==> src/rtl/seg_scan_driver.sv <==
// Multiplexed 7-segment scan driver: hex decode, double-buffered frames, blank gap, leading-zero blanking.
// Ports: clk, reset, on, load, digit_data, dp_in, lz_sup, [blink_mask if SEG_SCAN_BLINK_EN] -> frame_done, segs.
module seg_scan_driver #(
  parameter int DIGITS = 4,
  parameter int DWELL  = 50000,
  parameter int BLANK  = 500
) (
  input  logic                  clk,
  input  logic                  reset,
  input  logic                  on,
  input  logic                  load,
  input  logic [4*DIGITS-1:0]   digit_data,
  input  logic [DIGITS-1:0]     dp_in,
  input  logic                  lz_sup,
`ifdef SEG_SCAN_BLINK_EN
  input  logic [DIGITS-1:0]     blink_mask,
`endif
  output logic                  frame_done,
  output logic [8+DIGITS-1:0]   segs
);

  localparam int IW = (DIGITS > 1) ? $clog2(DIGITS) : 1;
  localparam int CW = $clog2(DWELL + BLANK + 1);
  localparam logic [CW-1:0] DW_LAST = CW'(DWELL - 1);
  localparam logic [CW-1:0] BL_LAST =
    CW'((BLANK > 0) ? BLANK - 1 : 0);
  localparam logic [IW-1:0] IX_LAST = IW'(DIGITS - 1);

  typedef enum logic [1:0] {
    IDLE,
    SHOW,
    GAP
  } state_t;

  state_t                state;
  logic [IW-1:0]         idx;
  logic [CW-1:0]         cnt;
  logic [4*DIGITS-1:0]   pend_d;
  logic [DIGITS-1:0]     pend_p;
  logic [4*DIGITS-1:0]   act_d;
  logic [DIGITS-1:0]     act_p;
`ifdef SEG_SCAN_BLINK_EN
  logic [5:0]            fcnt;
`endif

  logic                  last;
  logic                  show_end;
  logic                  gap_end;
  logic                  slot_end;
  logic                  boundary;
  logic [IW-1:0]         nxt_idx;
  logic [3:0]            nib;
  logic                  dpl;
  logic                  lzb;
  logic                  dark;
  logic [DIGITS-1:0]     en;
  logic [8+DIGITS-1:0]   show_segs;

  function automatic logic [6:0] hex7(input logic [3:0] n);
    logic [6:0] s;
    unique case (n)
      4'h0: s = 7'h40;
      4'h1: s = 7'h79;
      4'h2: s = 7'h24;
      4'h3: s = 7'h30;
      4'h4: s = 7'h19;
      4'h5: s = 7'h12;
      4'h6: s = 7'h02;
      4'h7: s = 7'h78;
      4'h8: s = 7'h00;
      4'h9: s = 7'h10;
      4'hA: s = 7'h08;
      4'hB: s = 7'h03;
      4'hC: s = 7'h46;
      4'hD: s = 7'h21;
      4'hE: s = 7'h06;
      4'hF: s = 7'h0E;
    endcase
    return s;
  endfunction

  always_comb begin
    last     = (idx == IX_LAST);
    show_end = (state == SHOW) && (cnt == DW_LAST);
    gap_end  = (state == GAP) && (cnt == BL_LAST);
    slot_end = (BLANK == 0) ? show_end : gap_end;
    boundary = on && slot_end && last;
    nxt_idx  = last ? '0 : idx + 1'b1;
    nib      = act_d[{idx, 2'b00} +: 4];
    dpl      = act_p[idx];
    // Blank when this nibble and every higher one is zero.
    lzb      = lz_sup && (idx != '0) &&
               ((act_d >> {idx, 2'b00}) == '0);
    dark     = 1'b0;
`ifdef SEG_SCAN_BLINK_EN
    dark     = blink_mask[idx] && fcnt[5];
`endif
    for (int k = 0; k < DIGITS; k++) begin
      en[k] = (idx != IW'(k));
    end
    if (dark)
      show_segs = '1;
    else
      show_segs = {en, ~dpl,
                   lzb ? 7'h7F : hex7(nib)};
  end

  always_ff @(posedge clk or posedge reset) begin
    if (reset) begin
      state      <= IDLE;
      idx        <= '0;
      cnt        <= '0;
      pend_d     <= '0;
      pend_p     <= '0;
      act_d      <= '0;
      act_p      <= '0;
      frame_done <= 1'b0;
      segs       <= '1;
`ifdef SEG_SCAN_BLINK_EN
      fcnt       <= '0;
`endif
    end else begin
      frame_done <= boundary;
`ifdef SEG_SCAN_BLINK_EN
      if (boundary)
        fcnt <= fcnt + 1'b1;
`endif
      if (load) begin
        pend_d <= digit_data;
        pend_p <= dp_in;
      end
      // Idle or frame-boundary loads pass straight through.
      if (load && (state == IDLE || boundary)) begin
        act_d <= digit_data;
        act_p <= dp_in;
      end else if (boundary) begin
        act_d <= pend_d;
        act_p <= pend_p;
      end
      if (on && state == SHOW)
        segs <= show_segs;
      else
        segs <= '1;
      if (!on) begin
        state <= IDLE;
        idx   <= '0;
        cnt   <= '0;
      end else begin
        case (state)
          IDLE: begin
            state <= SHOW;
            idx   <= '0;
            cnt   <= '0;
          end
          SHOW: begin
            if (cnt == DW_LAST) begin
              cnt <= '0;
              if (BLANK == 0) begin
                idx <= nxt_idx;
              end else begin
                state <= GAP;
              end
            end else begin
              cnt <= cnt + 1'b1;
            end
          end
          GAP: begin
            if (cnt == BL_LAST) begin
              cnt   <= '0;
              idx   <= nxt_idx;
              state <= SHOW;
            end else begin
              cnt <= cnt + 1'b1;
            end
          end
          default: begin
            state <= IDLE;
            idx   <= '0;
            cnt   <= '0;
          end
        endcase
      end
    end
  end

endmodule
==> config.mk <==
export PLATFORM = ihp-sg13g2
export DESIGN_NAME = seg_scan_driver
export DESIGN_NICKNAME = d
export VERILOG_FILES = /design/src/rtl/seg_scan_driver.sv
export SDC_FILE = /design/constraint.sdc
export NUM_CORES = 1
export LEC_CHECK = 0
export BUFFER_PORTS_ARGS = -buffer_cell sg13g2_buf_2
export CORE_MARGIN = 22
export CORE_UTILIZATION = 55
export DETAILED_ROUTE_END_ITERATION = 8
export GPL_TIMING_DRIVEN = 0
export PLACE_DENSITY_LB_ADDON = 0.15
export SLEW_MARGIN = 20
export SYNTH_ARGS = -nofsm -noshare
export SYNTH_HDL_FRONTEND = slang
export SYNTH_SLANG_ARGS = --single-unit
==> constraint.sdc <==
create_clock -name clk -period 4 [get_ports clk]
set_input_delay 0.8 -clock clk [delete_from_list [all_inputs] [get_ports clk]]
set_output_delay 0.8 -clock clk [all_outputs]
set_load 0.01 [all_outputs]
======== Word-level counts from Yosys, hierarchy flattened ========
Memory sizes are Yosys's and may differ from the RTL's.
Index checks and enable logic that the tools add are counted.
word-level totals
  register bits after elaboration ......... 73
  input bits .............................. 25
  bits in read-only memories .............. 112
  memories ................................ 1
  word-level logic and storage cells ...... 61
  output and inout port bits .............. 13
memories
  name              depth  width  rd ports  clocked after Yosys merged registers in  write ports  RTL line  RTL
  (name not given)  16     7      1         0                                        0            61        unique case (n)
cells by class
  bitwise operators ....................... 1
  equal/unequal tests ..................... 11
  reductions and logical operators ........ 14
  add/sub/neg operators ................... 2
  shift-type cells ........................ 2
  order comparisons ....................... 1
  multiplexer cells ....................... 20
operators by type and width
  operator                 number
  $mux W16                 5
  $pmux W16 S2             1
  $add A16 B1 Y16 const B  1
  $eq A16 B16 Y1 const B   1
  $eq A16 B9 Y1 const B    1
  $logic_not A16 Y1        1
  $shiftx A16 B5 Y4        1
  $shr A16 B4 Y16          1
  $mux W12                 1
  $mux W2                  6
  $mux W4                  2
  $logic_and A1 B1 Y1      7
  $mux W7                  1
  $ne A2 B2 Y1 const B     3
  $ne A3 B2 Y1 const B     2
  $pmux W2 S3              1
  $eq A2 B2 Y1 const B     2
  $pmux W2 S2              1
  $reduce_and A2 Y1        2
  $reduce_bool A2 Y1       2
  $lt A2 B3 Y1 const B     1
  $add A2 B1 Y2 const B    1
  $bmux W1 S2              1
  $eq A2 B1 Y1 const B     1
  5 further kinds          5

======== Logic depth before layout (Yosys ltp) ========
Gate-level depths: netlist of run 1.
  depth in word-level cells ............... 7
  gate-level depth with buffers ........... 9
  depth with buffers taken out ............ 5

======== Worst setup path before layout of run 1 ========
OpenSTA, ideal clock, no wires.
  path kind ............................... input to register
  start ................................... input port on
  end ..................................... register act_d[15]
  data required time ...................... 3861 ps
  path slack .............................. 2182 ps
  cell stages on the path ................. 7
  setup time .............................. 139 ps
  arrival time ............................ 1679 ps
  cell sequence ........................... nand3b_1 -> nor3_1 -> and4_1 -> buf_8 -> buf_16 -> mux2_1 -> a221oi_1
on the way
  cells in the longest elaborated chain, start to end .. 5
  elaborated cells between the ends (all ways) .. 6
RTL lines
  what                                                   RTL line  RTL
  from (decl)                                            10        input logic on,
  $logic_and A1 B1 Y1 (*) (2 in a row)                   87        boundary = on && slot_end && last;
  $logic_or A1 B1 Y1                                     133       if (load && (state == IDLE || boundary)) begin
  $logic_and A1 B1 Y1                                    133
  $mux W16 / $reduce_bool A2 Y1 (equally long branches)  --
  to (signal assigned)                                   134       act_d <= digit_data;
  to (signal assigned)                                   137       act_d <= pend_d;
  to (decl)                                              40        logic [4*DIGITS-1:0] act_d;
Every way passes the cells marked *; elsewhere a longest branch is shown, timed or not.
A chain may end at the register's enable or synchronous reset.

======== Final worst setup path of run 1 ========
  start ................................... input port on
  end ..................................... register act_d[11]
Same word-level chain as after synthesis.

==> results.md, run 1 <==
- Final Max Tran Viols: 0
- Net count of the finished layout: 549
- CP required: 4.19 ns
- Initial Utilization: 56.18%
- HP Class: reg2reg
- Part of the power in registers: 61.3%
- Largest family of logic cells by synthesized area: simple AND/OR/NAND/NOR gates
- IO Port Bufs: 36
- Skew final: 0.007597 ns
- Drt drc: 0
- Number of DRC markers in iteration 0: 210
- Simple logic cell fraction of the synthesized area: between 10% and 20%
- Post-DP Area: 0.007922 mm²
- Startpoint Class: input pin
- Largest net degree at the start of global routing: 17
- XOR/XNOR share of the synthesized area: ~3.2%
- Root buffer cell: buf_4
- Core Area: 0.01312 mm²
- Worst slew pin tran: 0.3291 ns
- Final Cycle Share: a little under three fifths
- Compound-gate portion of the synthesized area: 9.650%
- Vias: 3254
- Switching part of the total: 18.14%
- Final hold vios: 0
- DR vias/cell: 6.151
- Failing checks: max-fanout violations
- HPWL after detailed placement: 10.35 mm
- Seq cells post-synth: 73
- Mapped Area: 0.007370 mm²
- Die area: 0.02552 mm²
- Max Cap Viol: 0
- Top-Level Pins: 38
- FMAX: 0.4402 GHz
- Worst Path Max Fanout: 8
- Clock power share: roughly 29%
- Count of different cell masters after synthesis: 36
- Setup CP Type: in2reg
- Worst slew margin: slightly below 90%
- Proportion of layout cells with a drive suffix above 1: 16.07%
- Cell internal pwr: around 0.0014 W
- Initial antenna violation count: 0
- Leak Pwr: 342.9 nW
- Die width: 159.8 µm
- Total length of routed wires: 13.43 mm
- Register area share after synthesis: 48.52%
- Cells after Synth: 438
- Warnings, synthesis: 1
- Most frequent cells in the layout: inv_1, dfrbpq_1, buf_1
- RSZ-0062 raised after global routing: no
- DR pass1 iterations: 4
- Max-fanout violation count: 1
- Total Routing Usage GR: 7.572%
- CTS Sinks: 73
- Outcome: finished with violations
- Max Buffers Root-to-Sink: 2
- Final-layout fill cell count: 696
- Row count: 30
- Logic pwr share: roughly a tenth
- Multiplexer share of the synthesized area: 7.779%
- Total grt overflow: 0
- Well tap count: 0
- CP endpoint kind: flip-flop
- Post-CTS Repair Setup Buffers: 0
- Ant diodes: 0
- Syn_area_per_cell: between 15 and 20 µm²
- Max VDD drop: 3.049 mV
- Crit path DAT: ~2.5 ns
- Final ANT Viol Nets: 0
- Number of hold buffers added after cts: 0
- Post_cts resized: 0
- Total CTS buffers: 17
- Placer Congestion: roughly 0.49
- Final hold slack: 0.2949 ns
- WL/cell: around 25 µm
- Final setup viols: 0
- Clk Latency, worst-skew pair: 0.34 ns
- Power Dens Cells: 209.2 mW/mm²
- First-pass GRT wire length: 21.72 mm
- Worst-path clk slew: 0.03 ns
- Psw: 0.0003169 W
- Area growth syn-to-layout: 13.32%
- H-Tree Depth: 4
- Vias in the first global route: 3319
- Commonest non-fill, non-tap cell in the layout: inv_1
- Total power: 0.001747 W
- Die Ht: between 150 and 200 µm
- TritonCTS clock tree: built
- Post-layout minimum cycle time: 2.272 ns
- Setup TNS Final: 0 ns
- Top_reg_cell synth: dfrbpq_1
- Finished Cell Area: approximately 0.0084 mm²
- Post-synth net total: 463
[power by group through the flow]
stage	combinational (W)	clock, W	sequential, W
6_report	0.000167	0.000509	0.00107
5_1_grt	0.000186	0.000545	0.00108
4_1_cts	0.000167	0.000516	0.00107
3_5_place_dp	0.000166	0	0.00108
3_3_place_gp	0.000151	0	0.00108
2_1_floorplan	0.000115	0	0.00107
[flip-flops by register name, indices dropped and copies added (netlist names)]
register and cells:
cnt 16, idx 2, frame_done 1, segs 12, pend_p 4, pend_d 16, state 2, act_p 4
act_d 16
[critical path, cell delays in order]
cell      delay [ns]
buf_2           0.07
nand3b_1        0.13
nor3_1          0.19
and4_1          0.22
buf_8           0.10
buf_16          0.07
buf_1           0.27
buf_16          0.16
buf_1           0.23
nor3_2          0.10
a221oi_1        0.10
[Yosys cell counts, types with 3 or more instances]
cell	instances	area, µm²
nor3_2	11	179.6
or2_1	3	27.22
and4_1	3	43.55
xor2_1	10	145.2
nand4_1	5	54.43
nor3_1	18	163.3
nand2b_1	6	54.43
mux4_1	5	190.5
o21ai_1	25	226.8
buf_16	3	136.1
nor2_1	31	225.0
nand2_1	36	261.3
buf_8	6	141.5
a21oi_1	11	99.79
dfrbpq_1	73	3576
buf_2	5	45.36
buf_1	13	94.35
and2_1	5	45.36
nor2b_1	5	45.36
nor4_1	8	87.09
a221oi_1	22	319.3
inv_1	84	457.2
nand3_1	9	81.65
xnor2_1	6	87.09
mux2_1	20	362.9
[kinds of logic (layout without fill, tap and decap cells)]
| family | count (synthesis) | after routing |
|---|---|---|
| multiplexers | 26 | 26 |
| buffers and inverters | 112 | 203 |
| AND/OR/NAND/NOR | 148 | 148 |
| flip-flops | 73 | 73 |
| AO/OA/AOI/OAI | 63 | 63 |
| XOR/XNOR | 16 | 16 |
[metrics by stage]
step	util, %	instances	setup slack (ns)
final	63.67	529	1.728
after global routing	63.67	529	1.611
after CTS	63.67	529	1.755
after detailed placement	60.39	505	1.402
after global placement	58.67	474	1.150
after floorplan	-	438	1.721
[path summary, 6_finish.rpt]
path / startpoint / to / slack, ns / depth (start not counted)
max: on / act_d[11] / 1.73 / 11
min: pend_p[1] / pend_p[1] / 0.29 / 2
max reg2reg: cnt[5] / act_d[11] / 1.90 / 11
min reg2reg: pend_p[1] / pend_p[1] / 0.29 / 2
max in group asynchronous: reset / cnt[2] / 2.53 / 5
min in group asynchronous: reset / pend_d[2] / 0.85 / 3
[area by class of cell]
type	instances	area [µm²]	share of cell area, %
Buffer	28	431.8	5.171
Clock buffer	17	391.9	4.693
Clock inverter	7	38.10	0.4562
Inverter	84	457.2	5.475
Multi-Input combinational cell	253	2905	34.78
Sequential cell	73	3576	42.82
Timing Repair Buffer	67	551.6	6.604
[per-layer routing]
layer,vias to the layer above,GRT usage [%],wire length (µm)
Metal1,1698,-,-
Metal2,1458,19.72,6843
Metal3,98,11.55,6047
Metal4,0,0,541
Metal5,-,0,0
Note: power is estimated with default switching activity, not from simulation.
==> inputs of run 2 (changes only) <==
--- a/config.mk
+++ b/config.mk
@@ -5,6 +5,7 @@
 export SDC_FILE = /design/constraint.sdc
 export NUM_CORES = 1
 export LEC_CHECK = 0
+export ABC_AREA = 1
 export BUFFER_PORTS_ARGS = -buffer_cell sg13g2_buf_2
 export CORE_MARGIN = 22
 export CORE_UTILIZATION = 55
==> constraint.sdc (replaced) <==
create_clock -name clk -period 2.2 [get_ports clk]
set_input_delay 0.44 -clock clk [delete_from_list [all_inputs] [get_ports clk]]
set_output_delay 0.44 -clock clk [all_outputs]
set_load 0.01 [all_outputs]
==> results.md, run 2 <==
- Skew final: 0.005206 ns (-0.002391 ns)
- Failing checks: max-fanout violations
- Post-DP Area: 0.006955 mm² (-12%)
- CP delay by family, top: simple AND/OR/NAND/NOR gates
- Setup CP Type: reg2reg
- Row count: 28 (-6.7%)
- DR pass1 iterations: 5 (+1)
- Final Util: 64.60% (+0.94 points)
- Final ANT Viol Nets: 0 (unchanged)
- Setup TNS Final: 0 ns (unchanged)
- Setup crit start: cnt[5]
- First-pass GRT wire length: 17.31 mm (-20%)
- FF-to-FF End: act_d[6]
- Area growth syn-to-layout: 14.29%
- Final-layout fill cell count: 599 (-14%)
- Metal4 Wirelength: 335 µm (-38%)
- Crit. path cell count: 13 (+2)
- CP endpoint: act_d[6]
- Final hold slack: 0.2798 ns (-0.01512 ns)
- CP max-delay cell: dfrbpq_1
- Post-layout minimum cycle time: 1.711 ns
- Yosys top cell area share: 55.35% (+6.8 points)
- Reg2reg start: cnt[5]
- RSZ-0062 raised after global routing: no
- Most common cell in the synthesized netlist: dfrbpq_1
- Reg2Reg Depth: 13 (+2)
- Placer Congestion: 0.5003 (+2.1%)
- WL/cell: 20.92 µm (-18%)
- Initial Utilization: 56.52% (+0.34 points)
- Compound-gate portion of the synthesized area: 12.72% (+3.1 points)
- Simple logic cell fraction of the synthesized area: 23.95% (+5.1 points)
- Mapped Area: 0.006461 mm² (-12%)
- Most frequent cells after synthesis: dfrbpq_1, inv_1, nand2_1, o21ai_1, nor2_1
- Max-fanout violation count: 1 (unchanged)
- Number of DRC markers in iteration 0: 138 (-34%)
- Post_cts resized: 0 (unchanged)
- Max Cap Viol: 0 (unchanged)
- Crit-path max cell delay: 0.23 ns (-0.04 ns)
- Count of different cell masters after synthesis: 29 (-19%)
- Clk Latency, worst-skew pair: 0.33 ns (about the same)
- CP endpoint kind: flip-flop
- IO Port Bufs: 36 (unchanged)
- Largest family of logic cells by synthesized area: simple AND/OR/NAND/NOR gates
- Largest net degree at the start of global routing: 17 (unchanged)
- Die area: 0.02322 mm² (-9.0%)
- XOR/XNOR share of the synthesized area: 0.2247% (-2.9 points)
- TritonCTS clock tree: built
- CP required: 2.42 ns (-1.77 ns)
- Yosys top cell by area: dfrbpq_1
- DR vias/cell: 5.721 (-7.0%)
- Crit path DAT: 1.93 ns (-0.53 ns)
- Ant diodes: 0 (unchanged)
- Well tap count: 0 (unchanged)
- Max Buffers Root-to-Sink: 2 (unchanged)
- Seq cells post-synth: 73 (unchanged)
- Outcome: finished with violations
- H-Tree Depth: 4 (unchanged)
- Proportion of layout cells with a drive suffix above 1: 13.86% (-2.2 points)
- HP Class: in2reg
- Max VDD drop: 5.778 mV (+89%)
- Critical path buffers and inverters: 4 (-2)
- Multiplexer share of the synthesized area: 0% (-7.8 points)
- CP Cell Sequence: nand2_2 -> nor2_1 -> inv_1 -> nor3_1 -> nand2b_1 -> nor2_2 -> nand2_2 -> buf_1 -> a21oi_2 -> nor2_1 -> buf_4 -> buf_1 -> a21o_1
- Total Routing Usage GR: 6.524% (-1.0 points)
- Register area share after synthesis: 55.35% (+6.8 points)
- Hold Crit Start: digit_data[14]
- Vias in the first global route: 2986 (-10%)
- Total grt overflow: 0 (unchanged)
- Top cells by area, synth: dfrbpq_1, o21ai_1, inv_1
- Top-Level Pins: 38 (unchanged)
- Final hold vios: 0 (unchanged)
- Warnings, synthesis: 1 (unchanged)
- Worst slew margin: 81.16% (-5.7 points)
- Drt drc: 0 (unchanged)
- CTS Sinks: 73 (unchanged)
- Worst-path clk slew: 0.03 ns (about the same)
- Top_reg_cell synth: dfrbpq_1
- Worst Path Max Fanout: 8 (unchanged)
- Worst R2R Setup Slack: 0.49 ns (-1.41 ns)
- Largest regs: act_d x16, cnt x16, pend_d x16
- Final setup viols: 0 (unchanged)
- Final Max Tran Viols: 0 (unchanged)
- Finished Cell Area: 0.007385 mm² (-12%)
- Post-CTS Repair Setup Buffers: 0 (unchanged)
- Most frequent cells in the layout: inv_1, dfrbpq_1, nand2_1
- Cells after Synth: 422 (-3.7%)
- WL Metal2: 5.736 mm (-16%)
- Vias: 2889 (-11%)
- Die width: 152.4 µm (-4.6%)
- Power Dens Cells: 425.6 mW/mm² (+100%)
- Startpoint Class: flip-flop
- Die Ht: 152.4 µm (-4.6%)
- Initial antenna violation count: 0 (unchanged)
- Net count of the finished layout: 525 (-4.4%)
- FMAX: around 0.6 GHz
- Worst slew pin tran: 0.4724 ns (+0.1434 ns)
- Total length of routed wires: 10.56 mm (-21%)
- Number of hold buffers added after cts: 0 (unchanged)
- Total power: 0.003143 W (+80%)
- Root buffer cell: buf_4
- Commonest non-fill, non-tap cell in the layout: inv_1
- Syn_area_per_cell: 15.31 µm² (-9.0%)
- HPWL after detailed placement: 8.241 mm (-20%)
- Post-synth net total: 447 (-3.5%)
- Leak Pwr: 291.5 nW (-15%)
- Total CTS buffers: 17 (unchanged)
- Metal3 wire length: 4.491 mm (-26%)
- Final Cycle Share: 77.77%
- Core Area: 0.01143 mm² (-13%)
run 2: cell count changes in the layout (fill, tap and decap cells not counted), moves of 9 or more:
cell	delta
and2_1	+14
nor2_1	+15
a21o_1	+17
inv_1	-14
mux2_1	-20
nand2_1	+16
buf_1	-15
xor2_1	-9
o21ai_1	+24
a221oi_1	-22
run 2: cells by family (layout without fill, tap and decap cells):
kind of cell | Yosys count | in the layout
buf+inv | 82 | 165
xor+xnor | 1 | 1
simple gates | 184 | 184
flops | 73 | 73
compound gates | 82 | 82
run 2: report_power, final:
| group | switching [W] | internal, W |
|---|---|---|
| Sequential | 0.0000333 | 0.00193 |
| Combinational | 0.000158 | 0.000114 |
| Clock | 0.000349 | 0.000557 |
| Total | 0.000540 | 0.00260 |
run 2: cell type report:
type / instances / area, µm² / share of cell area, %
multi-input cells: 267 / 2384 / 32.28
plain buffers: 10 / 105.2 / 1.425
inverters: 72 / 395.5 / 5.356
flip-flops and latches: 73 / 3576 / 48.43
clock buffers: 17 / 391.9 / 5.307
clock inverters: 7 / 38.10 / 0.5160
repair buffers: 59 / 493.5 / 6.683
run 2: worst register-to-register path, delay by kind of cell, from the launching register on:
kind	cells	stage delay (ns)
AO/OA/AOI/OAI	2	0.26
buffers and inverters	4	0.43
flip-flops	1	0.23
AND/OR/NAND/NOR	7	0.68
run 2: how the worst min path moves through the flow:
stage	endpoint	slack, ns	cells after the start
after floorplan	cnt[0]	0.26	1
after global routing	pend_d[14]	0.26	3
after global placement	cnt[12]	0.27	1
after detailed placement	cnt[0]	0.28	1
final	pend_d[14]	0.28	3
after CTS	pend_d[14]	0.27	3
run 2: metal layers:
layer | part of all wire, % | vias up | global-route usage, %
Metal3 | 43 | 60 | 9.809
Metal2 | 54 | 1258 | 17.17
Metal1 | - | 1571 | -
Metal4 | 3.2 | 0 | 0.01964
Metal5 | 0 | - | 0
run 2: stage by stage:
stage,std cells,setup WS [ns]
3_3_place_gp,458,-0.2139
2_1_floorplan,422,0.2810
3_5_place_dp,481,0.3637
4_1_cts,505,0.4651
6_report,505,0.4891
5_1_grt,505,0.2619
